**config.mk**
```make
export PLATFORM = asap7
export DESIGN_NAME = corefifo_wr_ptr_gen
export DESIGN_NICKNAME = d
export VERILOG_FILES = /design/src/rtl/corefifo_pkg.sv /design/src/rtl/corefifo_gray2bin.sv /design/src/rtl/corefifo_wr_ptr_gen.sv
export SDC_FILE = /design/constraint.sdc
export NUM_CORES = 1
export LEC_CHECK = 0
export ABC_AREA = 1
export BUFFER_PORTS_ARGS = -buffer_cell BUFx3_ASAP7_75t_R
export CORE_MARGIN = 1
export CORE_UTILIZATION = 35
export CORNER = TC
export DETAILED_ROUTE_END_ITERATION = 12
export GPL_TIMING_DRIVEN = 0
export PLACE_DENSITY = 0.66
export SLEW_MARGIN = 25
export SYNTH_ARGS = -nofsm -noshare
export SYNTH_HDL_FRONTEND = slang
export SYNTH_SLANG_ARGS = --single-unit
```
**constraint.sdc**
```tcl
# times in ps, capacitances in fF
create_clock -name wclock -period 270 [get_ports wclock]
set_input_delay 54 -clock wclock [delete_from_list [all_inputs] [get_ports wclock]]
set_output_delay 54 -clock wclock [all_outputs]
set_load 2 [all_outputs]
```
**src/rtl/corefifo_pkg.sv**
```systemverilog
// Shared helpers for the dual-clock FIFO pointer generators.
// Latency: pure functions and constants, no state.
// Backpressure: not applicable.
package corefifo_pkg;

    localparam int ADDRWIDTH_DEF = 3;
    localparam int PTRW          = ADDRWIDTH_DEF + 1;
    localparam int DEPTH         = 2 ** ADDRWIDTH_DEF;

    // Width-agnostic: callers zero-extend to 32 bits and truncate the result.
    function automatic logic [31:0] bin2gray(input logic [31:0] v);
        return v ^ (v >> 1);
    endfunction

    // MSB-first prefix XOR; leading zeros from extension do not disturb the result.
    function automatic logic [31:0] gray2bin(input logic [31:0] v);
        logic [31:0] b;
        b[31] = v[31];
        for (int i = 30; i >= 0; i--) begin
            b[i] = b[i + 1] ^ v[i];
        end
        return b;
    endfunction

endpackage

```
**src/rtl/corefifo_gray2bin.sv**
```systemverilog
// Combinational Gray-to-binary decode of an ADDRWIDTH+1 bit FIFO pointer.
// Latency: zero cycles, pure combinational.
// Backpressure: none; output follows input.
module corefifo_gray2bin #(
    parameter int ADDRWIDTH = 3
) (
    input  logic [ADDRWIDTH:0] gray,
    output logic [ADDRWIDTH:0] bin
);

    // Decode from the MSB down; a local variable keeps the ripple out of the port net.
    always_comb begin
        logic [ADDRWIDTH:0] b;
        b            = '0;
        b[ADDRWIDTH] = gray[ADDRWIDTH];
        for (int i = ADDRWIDTH - 1; i >= 0; i--) begin
            b[i] = b[i + 1] ^ gray[i];
        end
        bin = b;
    end

endmodule

```
**src/rtl/corefifo_wr_ptr_gen.sv**
```systemverilog
// Write-side pointer, Gray pointer and occupancy/flag generator (write clock domain).
// Latency: waddr/wen_mem same cycle as we; wptr_gray/wcount/full/afull one edge later.
// Backpressure: writes are refused while full (pessimistic); a refused write pulses overflow.
module corefifo_wr_ptr_gen
    import corefifo_pkg::*;
#(
    parameter int ADDRWIDTH = 3,
    parameter int AFULL_VAL = 6
) (
    input  logic                 wclock,
    input  logic                 wreset,
    input  logic                 we,
    input  logic [ADDRWIDTH:0]   rptr_gray_sync,
    output logic [ADDRWIDTH-1:0] waddr,
    output logic                 wen_mem,
    output logic [ADDRWIDTH:0]   wptr_gray,
    output logic [ADDRWIDTH:0]   wcount,
    output logic                 full,
    output logic                 afull,
    output logic                 overflow
);

    localparam int             PW        = ADDRWIDTH + 1;
    localparam logic [PW-1:0]  FULL_CNT  = PW'(1) << ADDRWIDTH;
    localparam logic [PW-1:0]  AFULL_LVL = PW'(AFULL_VAL);

    logic [PW-1:0] wbin;
    logic [PW-1:0] wbin_nxt;
    logic [PW-1:0] rbin;
    logic [PW-1:0] cnt_nxt;
    logic          acc;

    // Read pointer arrives already synchronized; only the decode happens here.
    corefifo_gray2bin #(
        .ADDRWIDTH (ADDRWIDTH)
    ) u_rptr_dec (
        .gray (rptr_gray_sync),
        .bin  (rbin)
    );

    assign acc      = we & ~full;
    assign wen_mem  = acc;
    assign waddr    = wbin[ADDRWIDTH-1:0];
    assign wbin_nxt = wbin + {{(PW-1){1'b0}}, acc};
    // Using the next write pointer means an accept and a read advance in the same cycle cancel.
    assign cnt_nxt  = wbin_nxt - rbin;

    // Pointer, Gray copy and flags all move together on the write clock.
    always_ff @(posedge wclock) begin
        if (wreset) begin
            wbin      <= '0;
            wptr_gray <= '0;
            wcount    <= '0;
            full      <= 1'b0;
            afull     <= 1'b0;
            overflow  <= 1'b0;
        end else begin
            wbin      <= wbin_nxt;
            wptr_gray <= wbin_nxt ^ (wbin_nxt >> 1);
            wcount    <= cnt_nxt;
            full      <= (cnt_nxt == FULL_CNT);
            afull     <= (cnt_nxt >= AFULL_LVL);
            overflow  <= we & full;
        end
    end

endmodule

```
-- After elaboration in Yosys (flattened, before gate mapping)
Index checks and enable logic that the tools add are counted.
- register bits: 15
- logic and storage cells: 17
- add/subtract/negate cells: 2
- magnitude comparators: 1
- eq/ne operators: 1
- bitwise logic cells: 7
- operators with widths (kind ; number):
    $add A4 B1 Y4 ; 1
    $eq A4 B4 Y1 const B ; 1
    $ge A4 B3 Y1 const B ; 1
    $sub A4 B4 Y4 ; 1
    $xor A4 B3 Y4 ; 1
    $xor A1 B1 Y1 ; 3
    $and A1 B1 Y1 ; 2
    $not A1 Y1 ; 1

-- Depth between registers and ports, before layout
Gate-level depths: netlist (run 1).
- depth in word-level cells: 5
- gate-level depth with buffers: 10

-- Cells and area by module
A second synthesis (run 1) with hierarchy kept.
- cells, all modules: 92
- area, all modules: 11.679 um^2
- modules (own cells, without submodules) (module ; times used ; cells an instance ; area each (um^2) ; seq. area each (um^2)):
    corefifo_wr_ptr_gen ; 1 ; 78 ; 10.250 ; 4.082
    corefifo_gray2bin ; 1 ; 14 ; 1.429 ; 0.000

-- Worst setup path before layout (run 1)
OpenSTA, ideal clock, no wires.
- kind: reg-to-reg
- from: register full
- to: register full
- setup time: 7.6 ps
- arrival: 290.8 ps
- setup slack: -28.4 ps
- cell stages (with the launch flop): 11
- path buffers: 0
- clock period less this slack: 298.4 ps
- cells stage by stage: DFFHQNx1 NAND2x1 XOR2x2 INVx1 OAI21x1 FAx1 INVx1 NAND3x1 NAND2x1 NAND2x1 NOR3x1
- word-level cells in the longest chain between the ends: 5
- ends and longest elaborated chain (element ; RTL line ; source):
    from (decl) ; corefifo_wr_ptr_gen.sv:18 ; output logic full,
    from (signal assigned) ; corefifo_wr_ptr_gen.sv:61 ; full <= (cnt_nxt == FULL_CNT);
    $not A1 Y1 ; corefifo_wr_ptr_gen.sv:41 ; assign acc = we & ~full;
    $and A1 B1 Y1 ; corefifo_wr_ptr_gen.sv:41 ;
    $add A4 B1 Y4 ; corefifo_wr_ptr_gen.sv:44 ; assign wbin_nxt = wbin + {{(PW-1){1'b0}}, acc};
    $sub A4 B4 Y4 ; corefifo_wr_ptr_gen.sv:46 ; assign cnt_nxt = wbin_nxt - rbin;
    $eq A4 B4 Y1 ; corefifo_wr_ptr_gen.sv:61 ;
Every way passes these cells.
A chain may end at the register's enable or synchronous reset.

-- Worst setup path in the final report (run 1)
- from: register full
- to: register afull
- word-level cells in the longest chain between the ends: 5
- ends and longest elaborated chain (element ; RTL line ; source):
    $not A1 Y1 ; corefifo_wr_ptr_gen.sv:41 ;
    $and A1 B1 Y1 ; corefifo_wr_ptr_gen.sv:41 ;
    $add A4 B1 Y4 ; corefifo_wr_ptr_gen.sv:44 ;
    $sub A4 B4 Y4 ; corefifo_wr_ptr_gen.sv:46 ;
    $ge A4 B3 Y1 ; corefifo_wr_ptr_gen.sv:62 ; afull <= (cnt_nxt >= AFULL_LVL);
    to (signal assigned) ; corefifo_wr_ptr_gen.sv:62 ;
    to (decl) ; corefifo_wr_ptr_gen.sv:19 ; output logic afull,
Every way passes these cells.

==> results of run 1 <==
cell families after synthesis:
kind of cell,Yosys count,share of synthesized area
fa+ha+maj,1,0.0151
simple gates,37,0.307
buf+inv,26,0.0936
compound gates,23,0.197
xor+xnor,7,0.0861
flops,14,0.301
through the flow:
| step | setup WS [ps] | instances | total power, W |
|---|---|---|---|
| 4_1_cts | -7.33 | 182 | 0.000193 |
| 5_1_grt | -17.8 | 186 | 0.000206 |
| 3_3_place_gp | -48.9 | 172 | 0.000158 |
| 3_5_place_dp | -50.4 | 172 | 0.000159 |
| 2_1_floorplan | -14.8 | 108 | 0.000140 |
| 6_report | -4.89 | 186 | 0.000198 |
sequential cells by signal (all words and copies together) (netlist names):
signal	cells
wcount	4
overflow	1
wbin	3
full	1
wptr_gray	4
afull	1
synth_stat cells (all sizes together):
library cell and count:
INV 25, DFFHQN 14, NAND2 13, OAI21 10
AOI21 9, NOR2 9, AND2 6, NAND3 4
XOR2 4, NOR3 3, OA21 3, XNOR2 3
AND3 2, BUF 1, FA 1, OA22 1
routing by layer:
metal,up-vias,share of wire,track usage
M2,450,0.41,0.0831
M5,0,0.040,0.0219
M6,0,0,0
M3,32,0.50,0.0815
M4,8,0.050,0.0111
M1,394,-,-
M7,-,0,0
how the worst min path moves through the flow:
stage / startpoint / depth (start not counted) / end
final: we / 2 / overflow$_SDFF_PP0_
after global routing: we / 2 / overflow$_SDFF_PP0_
after CTS: we / 2 / overflow$_SDFF_PP0_
after detailed placement: full$_SDFF_PP0_ / 2 / overflow$_SDFF_PP0_
after global placement: full$_SDFF_PP0_ / 2 / overflow$_SDFF_PP0_
after floorplan: we / 1 / overflow$_SDFF_PP0_
area by class of cell:
cell class	count	area [µm²]
fillers	209	18.8
multi-input cells	68	8.19
flip-flops and latches	14	4.08
repair buffers	31	2.71
well taps	44	1.28
inverters	25	1.21
clock buffers	3	0.219
plain buffers	1	0.0729
report_power, final:
group / switching (W) / internal [W] / total (W)
combinational: 0.0000495 / 0.0000445 / 0.0000940
sequential: 0.00000321 / 0.0000721 / 0.0000754
clock: 0.0000169 / 0.0000115 / 0.0000284
total: 0.0000697 / 0.000128 / 0.000198
repair_timing:
| item | CTS | global route |
|---|---|---|
| pin swaps | 3 | 7 |
| setup buffers | 7 | 4 |
| setup endpoints to repair | 4 | 4 |
worst register-to-register path: cells and delay by family (launching register included):
kind,cells,stage delay (ps)
buf+inv,2,41
flops,1,58
simple gates,3,47
fa+ha+maj,1,37
compound gates,3,49
xor+xnor,1,33
==> results.json, run 1 <==
{
  "outcome": "finished with violations",
  "violations": "setup timing",
  "drcViolationCount": 0,
  "worstReg2RegEnd": "afull$_SDFF_PP0_",
  "wl_m2_um": 81,
  "clock_skew_ps": 2.66,
  "ios": 22,
  "row_count": 22,
  "reg2regPathDepth": 10,
  "clk_latency_ps": 40,
  "p_leak_nw": 14.9,
  "cts_htree_levels": 1,
  "grt_pass1_wl_um": 342,
  "syn_inst": 108,
  "totalWireLength_um": 200,
  "cts_tree": "done",
  "rr_startpoint": "full$_SDFF_PP0_",
  "irDropWorstVdd_v": 0.00218,
  "setup.worst_path.end": "afull$_SDFF_PP0_",
  "numCtsBuffers": 3,
  "syn_to_final_growth_pct": 31.2,
  "crit_type": "register to register",
  "start_util": 0.370,
  "wl_per_cell_um": 1.08,
  "fin_ws_ps": -4.89,
  "cp-start-kind": "register",
  "postSynthAreaPerCell_um2": 0.125,
  "finalMaxSlewViolations": 0,
  "core_area_um2": 36.6,
  "regToRegSetupSlack_ps": -5,
  "cp.required_ps": 300,
  "setup_tns_ps": -9.45,
  "clock_path_buffers": 2,
  "endpoint_kind": "register",
  "cp-startpoint": "full$_SDFF_PP0_",
  "ys_ff_latch": 14,
  "hold_viol": 0,
  "drive_above_1_share": 0.430,
  "cp_num_cells": 10,
  "min-delay-path-class": "input pin to register",
  "grt_setup_unrepaired": "yes",
  "gr-total-overflow": 0,
  "cts_sinks": 14,
  "cp_max_fo": 3,
  "tightestPinTransition_ps": 62.9,
  "maxCapViolations": 0,
  "synth.distinct_cells": 23,
  "die_x_um": 8.22,
  "crit_family": "flip-flops",
  "crit_slowest_cell": "DFFHQNx1",
  "dr.pass1.iters": 2,
  "fin_util": 0.486,
  "grtUsageTotal": 0.0404,
  "synth_nets": 116,
  "power_density_nw_per_um2": 11100,
  "yosysWarnings": 1,
  "grt_start_max_net_pins": 8,
  "ys_seq_area_frac": 0.301,
  "relSlewSlack": 0.803,
  "fmax_mhz": 3640,
  "yosys.area.top_type_share": 0.301,
  "hpwl_um": 175,
  "crit_chain": "NAND2x1 -> XOR2x2 -> INVx2 -> OAI21x1 -> FAx1 -> BUFx3 -> NAND3x1 -> AOI21x1 -> NAND2x2 -> OAI21x1",
  "finalSetupViolCount": 2,
  "ys_top_cells_by_area": "DFFHQNx1 (30%), OAI21x1 (8.6%), AOI21x1 (7.8%)",
  "wl_m4_um": 10,
  "cts-root-buf": "BUFx2",
  "antenna_cells": 0,
  "critPathBufInv": 2,
  "globalplace.congestion": 0.457,
  "syn-cell-area_um2": 13.5,
  "fin_nets": 152,
  "finalCriticalPeriod_ps": 275,
  "stdcell_area_um2": 17.8,
  "fin_hold_ws_ps": 30.3,
  "fin_crit_sh": 1.02,
  "hold_buffers": 0,
  "grt_pass1_vias": 844,
  "clk_pin_slew_ps": 22,
  "cp.arrival_ps": 305,
  "final_common_cell": "BUFx3",
  "vias_per_cell": 4.75,
  "yosysTopAreaCell": "DFFHQNx1",
  "layout_common_cells": "BUFx3 (31), INVx1 (19), DFFHQNx1 (14), OAI21x1 (10)",
  "ant_nets": 0,
  "post_dp_cell_area_um2": 16.6,
  "die_h_um": 8.22,
  "die_area_um2": 67.6,
  "crit_top_cell": "OAI21x1",
  "routed-via-count": 884,
  "max_stage_delay_ps": 58,
  "route.m3.wl_um": 99,
  "io_buffers": 20,
  "cts-resized-gates": 0,
  "drtIter0Drc": 7
}
Power figures use the tool's default switching activity.
==> run 2, diff against run 1 <==
--- a/config.mk
+++ b/config.mk
@@ -13,6 +13,7 @@
 export DETAILED_ROUTE_END_ITERATION = 12
 export GPL_TIMING_DRIVEN = 0
 export PLACE_DENSITY = 0.66
+export SKIP_CTS_REPAIR_TIMING = 1
 export SLEW_MARGIN = 25
 export SYNTH_ARGS = -nofsm -noshare
 export SYNTH_HDL_FRONTEND = slang
==> constraint.sdc (replaced) <==
# times in ps, capacitances in fF
create_clock -name wclock -period 270 [get_ports wclock]
set_input_delay 54 -clock wclock [delete_from_list [all_inputs] [get_ports wclock]]
set_output_delay 54 -clock wclock [all_outputs]
set_load 10 [all_outputs]
==> run 2 against run 1 <==
The flow still finishes with violations (setup timing). Critical path depth unchanged. Via count fell by 4.1%. Non-clock buffer count down 6. Sequential cell count stayed put. Clock skew decreased by 0.14 ps. Core utilization shrank 1.3 points. Die area unchanged.
==> results.json, run 2 (synthesis gave the netlist of run 1 again) <==
{
  "outcome": "finished with violations",
  "violations": "setup timing",
  "clock_skew_ps": 2.52,
  "row_count": 22,
  "maxCapViolations": 0,
  "wl_per_cell_um": 1.08,
  "fin_hold_ws_ps": 29.1,
  "grt_pass1_vias": 883,
  "reg.largest.list": "wcount x4, wptr_gray x4, wbin x3",
  "min-delay-path-class": "input pin to register",
  "fin_crit_sh": 1.07,
  "pwr-share-seq": 0.356,
  "p_leak_nw": 14.3,
  "start_util": 0.370,
  "vias_per_cell": 4.71,
  "cp.required_ps": 301,
  "crit_top_cell": "NAND2x1",
  "critPathBufInv": 2,
  "crit_chain": "NAND2x1 -> XOR2x2 -> INVx2 -> OAI21x1 -> FAx1 -> BUFx3 -> OAI21x1 -> NAND2x1 -> NAND2x1 -> NOR3x1",
  "switchingPower_w": 0.0000908,
  "crit_type": "register to register",
  "globalplace.congestion": 0.457,
  "ios": 22,
  "power_frac_clock": 0.136,
  "routed-via-count": 848,
  "final-seq-area_um2": 4.08,
  "dr.pass1.iters": 2,
  "final_common_cell": "BUFx3",
  "finalCriticalPeriod_ps": 290,
  "grt_pass1_wl_um": 349,
  "tightestPinTransition_ps": 67.1,
  "cp-start-kind": "register",
  "gr-total-overflow": 0,
  "max_stage_delay_ps": 64,
  "fin_nets": 146,
  "finalSetupViolCount": 3,
  "syn_to_final_growth_pct": 27.7,
  "endpoint_kind": "register",
  "layout_common_cells": "BUFx3 (25), INVx1 (18), DFFHQNx1 (14), OAI21x1 (10)",
  "setup_tns_ps": -39.4,
  "irDropWorstVdd_v": 0.00232,
  "grt_start_max_net_pins": 8,
  "clk_pin_slew_ps": 23,
  "fin_ws_ps": -20.1,
  "numCtsBuffers": 3,
  "cp.arrival_ps": 321,
  "hpwl_um": 177,
  "cts_sinks": 14,
  "power_density_nw_per_um2": 12300,
  "crit_slowest_cell": "DFFHQNx1",
  "relSlewSlack": 0.790,
  "grtUsageTotal": 0.0403,
  "drive_above_1_share": 0.412,
  "finalMaxSlewViolations": 0,
  "multi_input_area_um2": 8.19,
  "pre_cts_slack_ps": -51.8,
  "cp_max_fo": 3,
  "core_area_um2": 36.6,
  "io_buffers": 20,
  "antenna_cells": 0,
  "clock_path_buffers": 2,
  "die_h_um": 8.22,
  "cts_tree": "done",
  "hold_viol": 0,
  "p_comb_frac": 0.508,
  "cts-root-buf": "BUFx2",
  "stdcell_area_um2": 17.3,
  "die_x_um": 8.22,
  "totalWireLength_um": 194,
  "drtIter0Drc": 10,
  "drcViolationCount": 0,
  "power.internal_w": 0.000122,
  "switching_share": 0.427,
  "fmax_mhz": 3450,
  "cts_htree_levels": 1,
  "crit_family": "simple AND/OR/NAND/NOR gates",
  "grt_setup_unrepaired": "yes",
  "clk_latency_ps": 41,
  "die_area_um2": 67.6,
  "fillCellCount": 206,
  "ant_nets": 0,
  "post_dp_cell_area_um2": 16.6
}
run 2: changes by cell type in the layout (fill, tap and decap cells not counted):
cell   delta
INVx1     -1
INVx2     -1
INVx3     +2
BUFx3     -6
run 2: area by class of cell:
type / count / area share
Buffer: 1 / 0.00422
Clock buffer: 3 / 0.0126
Tap cell: 44 / 0.0742
Multi-Input combinational cell: 68 / 0.474
Inverter: 25 / 0.0725
Sequential cell: 14 / 0.236
Timing Repair Buffer: 25 / 0.126
run 2: per-layer routing:
| layer | vias to the layer above | wire, µm | GRT usage |
|---|---|---|---|
| M4 | 10 | 13 | 0.0123 |
| M2 | 431 | 76 | 0.0826 |
| M1 | 379 | - | - |
| M3 | 28 | 95 | 0.0782 |
| M5 | 0 | 9 | 0.0251 |
| M7 | - | 0 | 0 |
| M6 | 0 | 0 | 0 |
run 2: worst register-to-register path, stage delays in order (launching register included):
cell      delay (ps)
DFFHQNx1          64
NAND2x1           25
XOR2x2            35
INVx2             12
OAI21x1           17
FAx1              42
BUFx3             30
OAI21x1           11
NAND2x1           17
NAND2x1           12
NOR3x1            13
run 2: path summary, 6_finish.rpt:
path / cells after the start / end / slack [ps] / from
max reg2reg: 10 / full$_SDFF_PP0_ / -20 / full$_SDFF_PP0_
max: 10 / full$_SDFF_PP0_ / -20 / full$_SDFF_PP0_
min: 2 / overflow$_SDFF_PP0_ / 29 / we
min reg2reg: 2 / overflow$_SDFF_PP0_ / 73 / full$_SDFF_PP0_
run 2: power by group through the flow:
stage | sequential (W) | clock, W | combinational (W)
finish | 0.0000757 | 0.0000288 | 0.000108
global route | 0.0000760 | 0.0000311 | 0.000113
CTS | 0.0000758 | 0.0000291 | 0.000104
detailed placement | 0.0000783 | 0 | 0.000104
global placement | 0.0000782 | 0 | 0.000103
floorplan | 0.0000780 | 0 | 0.0000852
run 2: stage by stage:
stage	power [W]	utilization	std cells
6_report	0.000213	0.473	180
5_1_grt	0.000220	0.473	180
4_1_cts	0.000209	0.461	175
3_5_place_dp	0.000182	0.455	172
3_3_place_gp	0.000181	0.455	172
2_1_floorplan	0.000163	-	108
==> run 3, diff against run 2 <==
--- a/config.mk
+++ b/config.mk
@@ -10,6 +10,7 @@
 export CORE_MARGIN = 1
 export CORE_UTILIZATION = 35
 export CORNER = TC
+export CTS_BUF_LIST = BUFx4_ASAP7_75t_R
 export DETAILED_ROUTE_END_ITERATION = 12
 export GPL_TIMING_DRIVEN = 0
 export PLACE_DENSITY = 0.66
==> run 3 against run 2 <==
The flow still finishes with violations (setup timing). Global-route usage is 0.064 points higher. Sequential share of layout area down 0.12 points. Hold slack worse by 5.6 ps. Largest power group unchanged. Core utilization increased by 0.24 points. Clock power grew 31%.
==> results.json, run 3 (synthesis gave the netlist of run 1 again) <==
{
  "outcome": "finished with violations",
  "violations": "setup timing",
  "fillCellCount": 201,
  "clock_skew_ps": 1.59,
  "multi_input_area_um2": 8.19,
  "grt_setup_unrepaired": "yes",
  "regToRegSetupSlack_ps": -19,
  "worstHoldPathCells": 2,
  "cp.arrival_ps": 334,
  "post_dp_cell_area_um2": 16.6,
  "dpl.cell_count": 172,
  "finalCriticalPeriod_ps": 289,
  "finalMaxSlewViolations": 0,
  "die_h_um": 8.22,
  "final_common_cell": "BUFx3",
  "cts_htree_levels": 1,
  "start_util": 0.370,
  "globalplace.congestion": 0.457,
  "wl_per_cell_um": 1.08,
  "grt_pass1_wl_um": 348,
  "clk_latency_ps": 48,
  "die_area_um2": 67.6,
  "ios": 22,
  "fin_hold_ws_ps": 23.6,
  "fin_cells": 180,
  "grt_start_max_net_pins": 8,
  "clk_pin_slew_ps": 17,
  "maxCapViolations": 0,
  "stdcell_area_um2": 17.4,
  "gr-total-overflow": 0,
  "numCtsBuffers": 3,
  "wl_m2_um": 77,
  "min_from": "we",
  "drcViolationCount": 0,
  "relSlewSlack": 0.790,
  "hpwl_um": 177,
  "endpoint_kind": "register",
  "final-seq-area_um2": 4.08,
  "layout_common_cells": "BUFx3 (25), INVx1 (18), DFFHQNx1 (14), OAI21x1 (10)",
  "row_count": 22,
  "fmax_mhz": 3460,
  "crit_type": "register to register",
  "wl_m4_um": 13,
  "fin_ws_ps": -19.3,
  "drive_above_1_share": 0.412,
  "worstReg2RegEnd": "full$_SDFF_PP0_",
  "cts_tree": "done",
  "fin_nets": 146,
  "route.m3.wl_um": 91,
  "min-delay-path-class": "input pin to register",
  "syn_to_final_growth_pct": 28.3,
  "cp-start-kind": "register",
  "totalWireLength_um": 194,
  "cts_sinks": 14,
  "rr_startpoint": "full$_SDFF_PP0_",
  "finalSetupViolCount": 2,
  "clock_path_buffers": 2,
  "antenna_cells": 0,
  "cp_max_fo": 3,
  "vias_per_cell": 4.71,
  "hold_viol": 0,
  "dr.pass1.iters": 2,
  "cp.required_ps": 314,
  "power_density_nw_per_um2": 12800,
  "grtUsageTotal": 0.0409,
  "die_x_um": 8.22,
  "io_buffers": 20,
  "reg2regPathDepth": 10,
  "fin_crit_sh": 1.07,
  "grt_pass1_vias": 883,
  "p_leak_nw": 14.4,
  "drtIter0Drc": 1,
  "min_to": "overflow$_SDFF_PP0_",
  "reg.largest.list": "wcount x4, wptr_gray x4, wbin x3",
  "fin_util": 0.475,
  "tightestPinTransition_ps": 67.1,
  "cts-root-buf": "BUFx4",
  "irDropWorstVdd_v": 0.00270,
  "routed-via-count": 847,
  "core_area_um2": 36.6,
  "ant_nets": 0
}
-- run 3: changes by cell type in the layout (fill, tap and decap cells not counted) --
cell | before | now
BUFx2 | 4 | 1
BUFx4 | 0 | 3
-- run 3: worst max path at each step --
stage	from	to	slack (ps)
final	full$_SDFF_PP0_	full$_SDFF_PP0_	-19
after global routing	full$_SDFF_PP0_	full$_SDFF_PP0_	-33
after CTS	full$_SDFF_PP0_	full$_SDFF_PP0_	-34
after detailed placement	rptr_gray_sync[3]	afull$_SDFF_PP0_	-52
after global placement	rptr_gray_sync[3]	afull$_SDFF_PP0_	-49
after floorplan	wbin[1]$_SDFF_PP0_	full$_SDFF_PP0_	-19
-- run 3: metrics by stage --
stage	power, W	worst slack (ps)	TNS (ps)
after floorplan	0.000163	-18.7	-37.2
after global placement	0.000181	-48.9	-148
after detailed placement	0.000182	-51.8	-161
after CTS	0.000218	-34.5	-77.7
after global routing	0.000230	-33.1	-87.0
final	0.000222	-19.3	-37.8
-- run 3: final cells by class --
class                      instances  share of cell area
timing repair buffer              25               0.126
clock buffer                       3              0.0176
buffer                             1             0.00419
inverter                          25              0.0721
multi-input combinational         68               0.471
tap                               44              0.0738
sequential                        14               0.235
-- run 3: critical path, cell delays in order (launching register included) --
cell and delay, ps:
DFFHQNx1 62, NAND2x1 25, XOR2x2 35, INVx2 12, OAI21x1 17, FAx1 42, INVx1 29, NAND3x1 20
NAND2x1 12, NAND2x1 14, NOR3x1 15
-- run 3: routing by layer --
metal,GRT usage,vias to the layer above,part of all wire
M4,0.0123,12,0.067
M2,0.0820,429,0.40
M1,-,379,-
M3,0.0772,27,0.47
M7,0,-,0
M6,0,0,0
M5,0.0309,0,0.057
-- run 3: report_power, final --
part            total, W  internal, W  switching (W)
clock network  0.0000377    0.0000201      0.0000176
logic           0.000108    0.0000384      0.0000699
registers      0.0000761    0.0000726     0.00000352
total           0.000222     0.000131      0.0000910
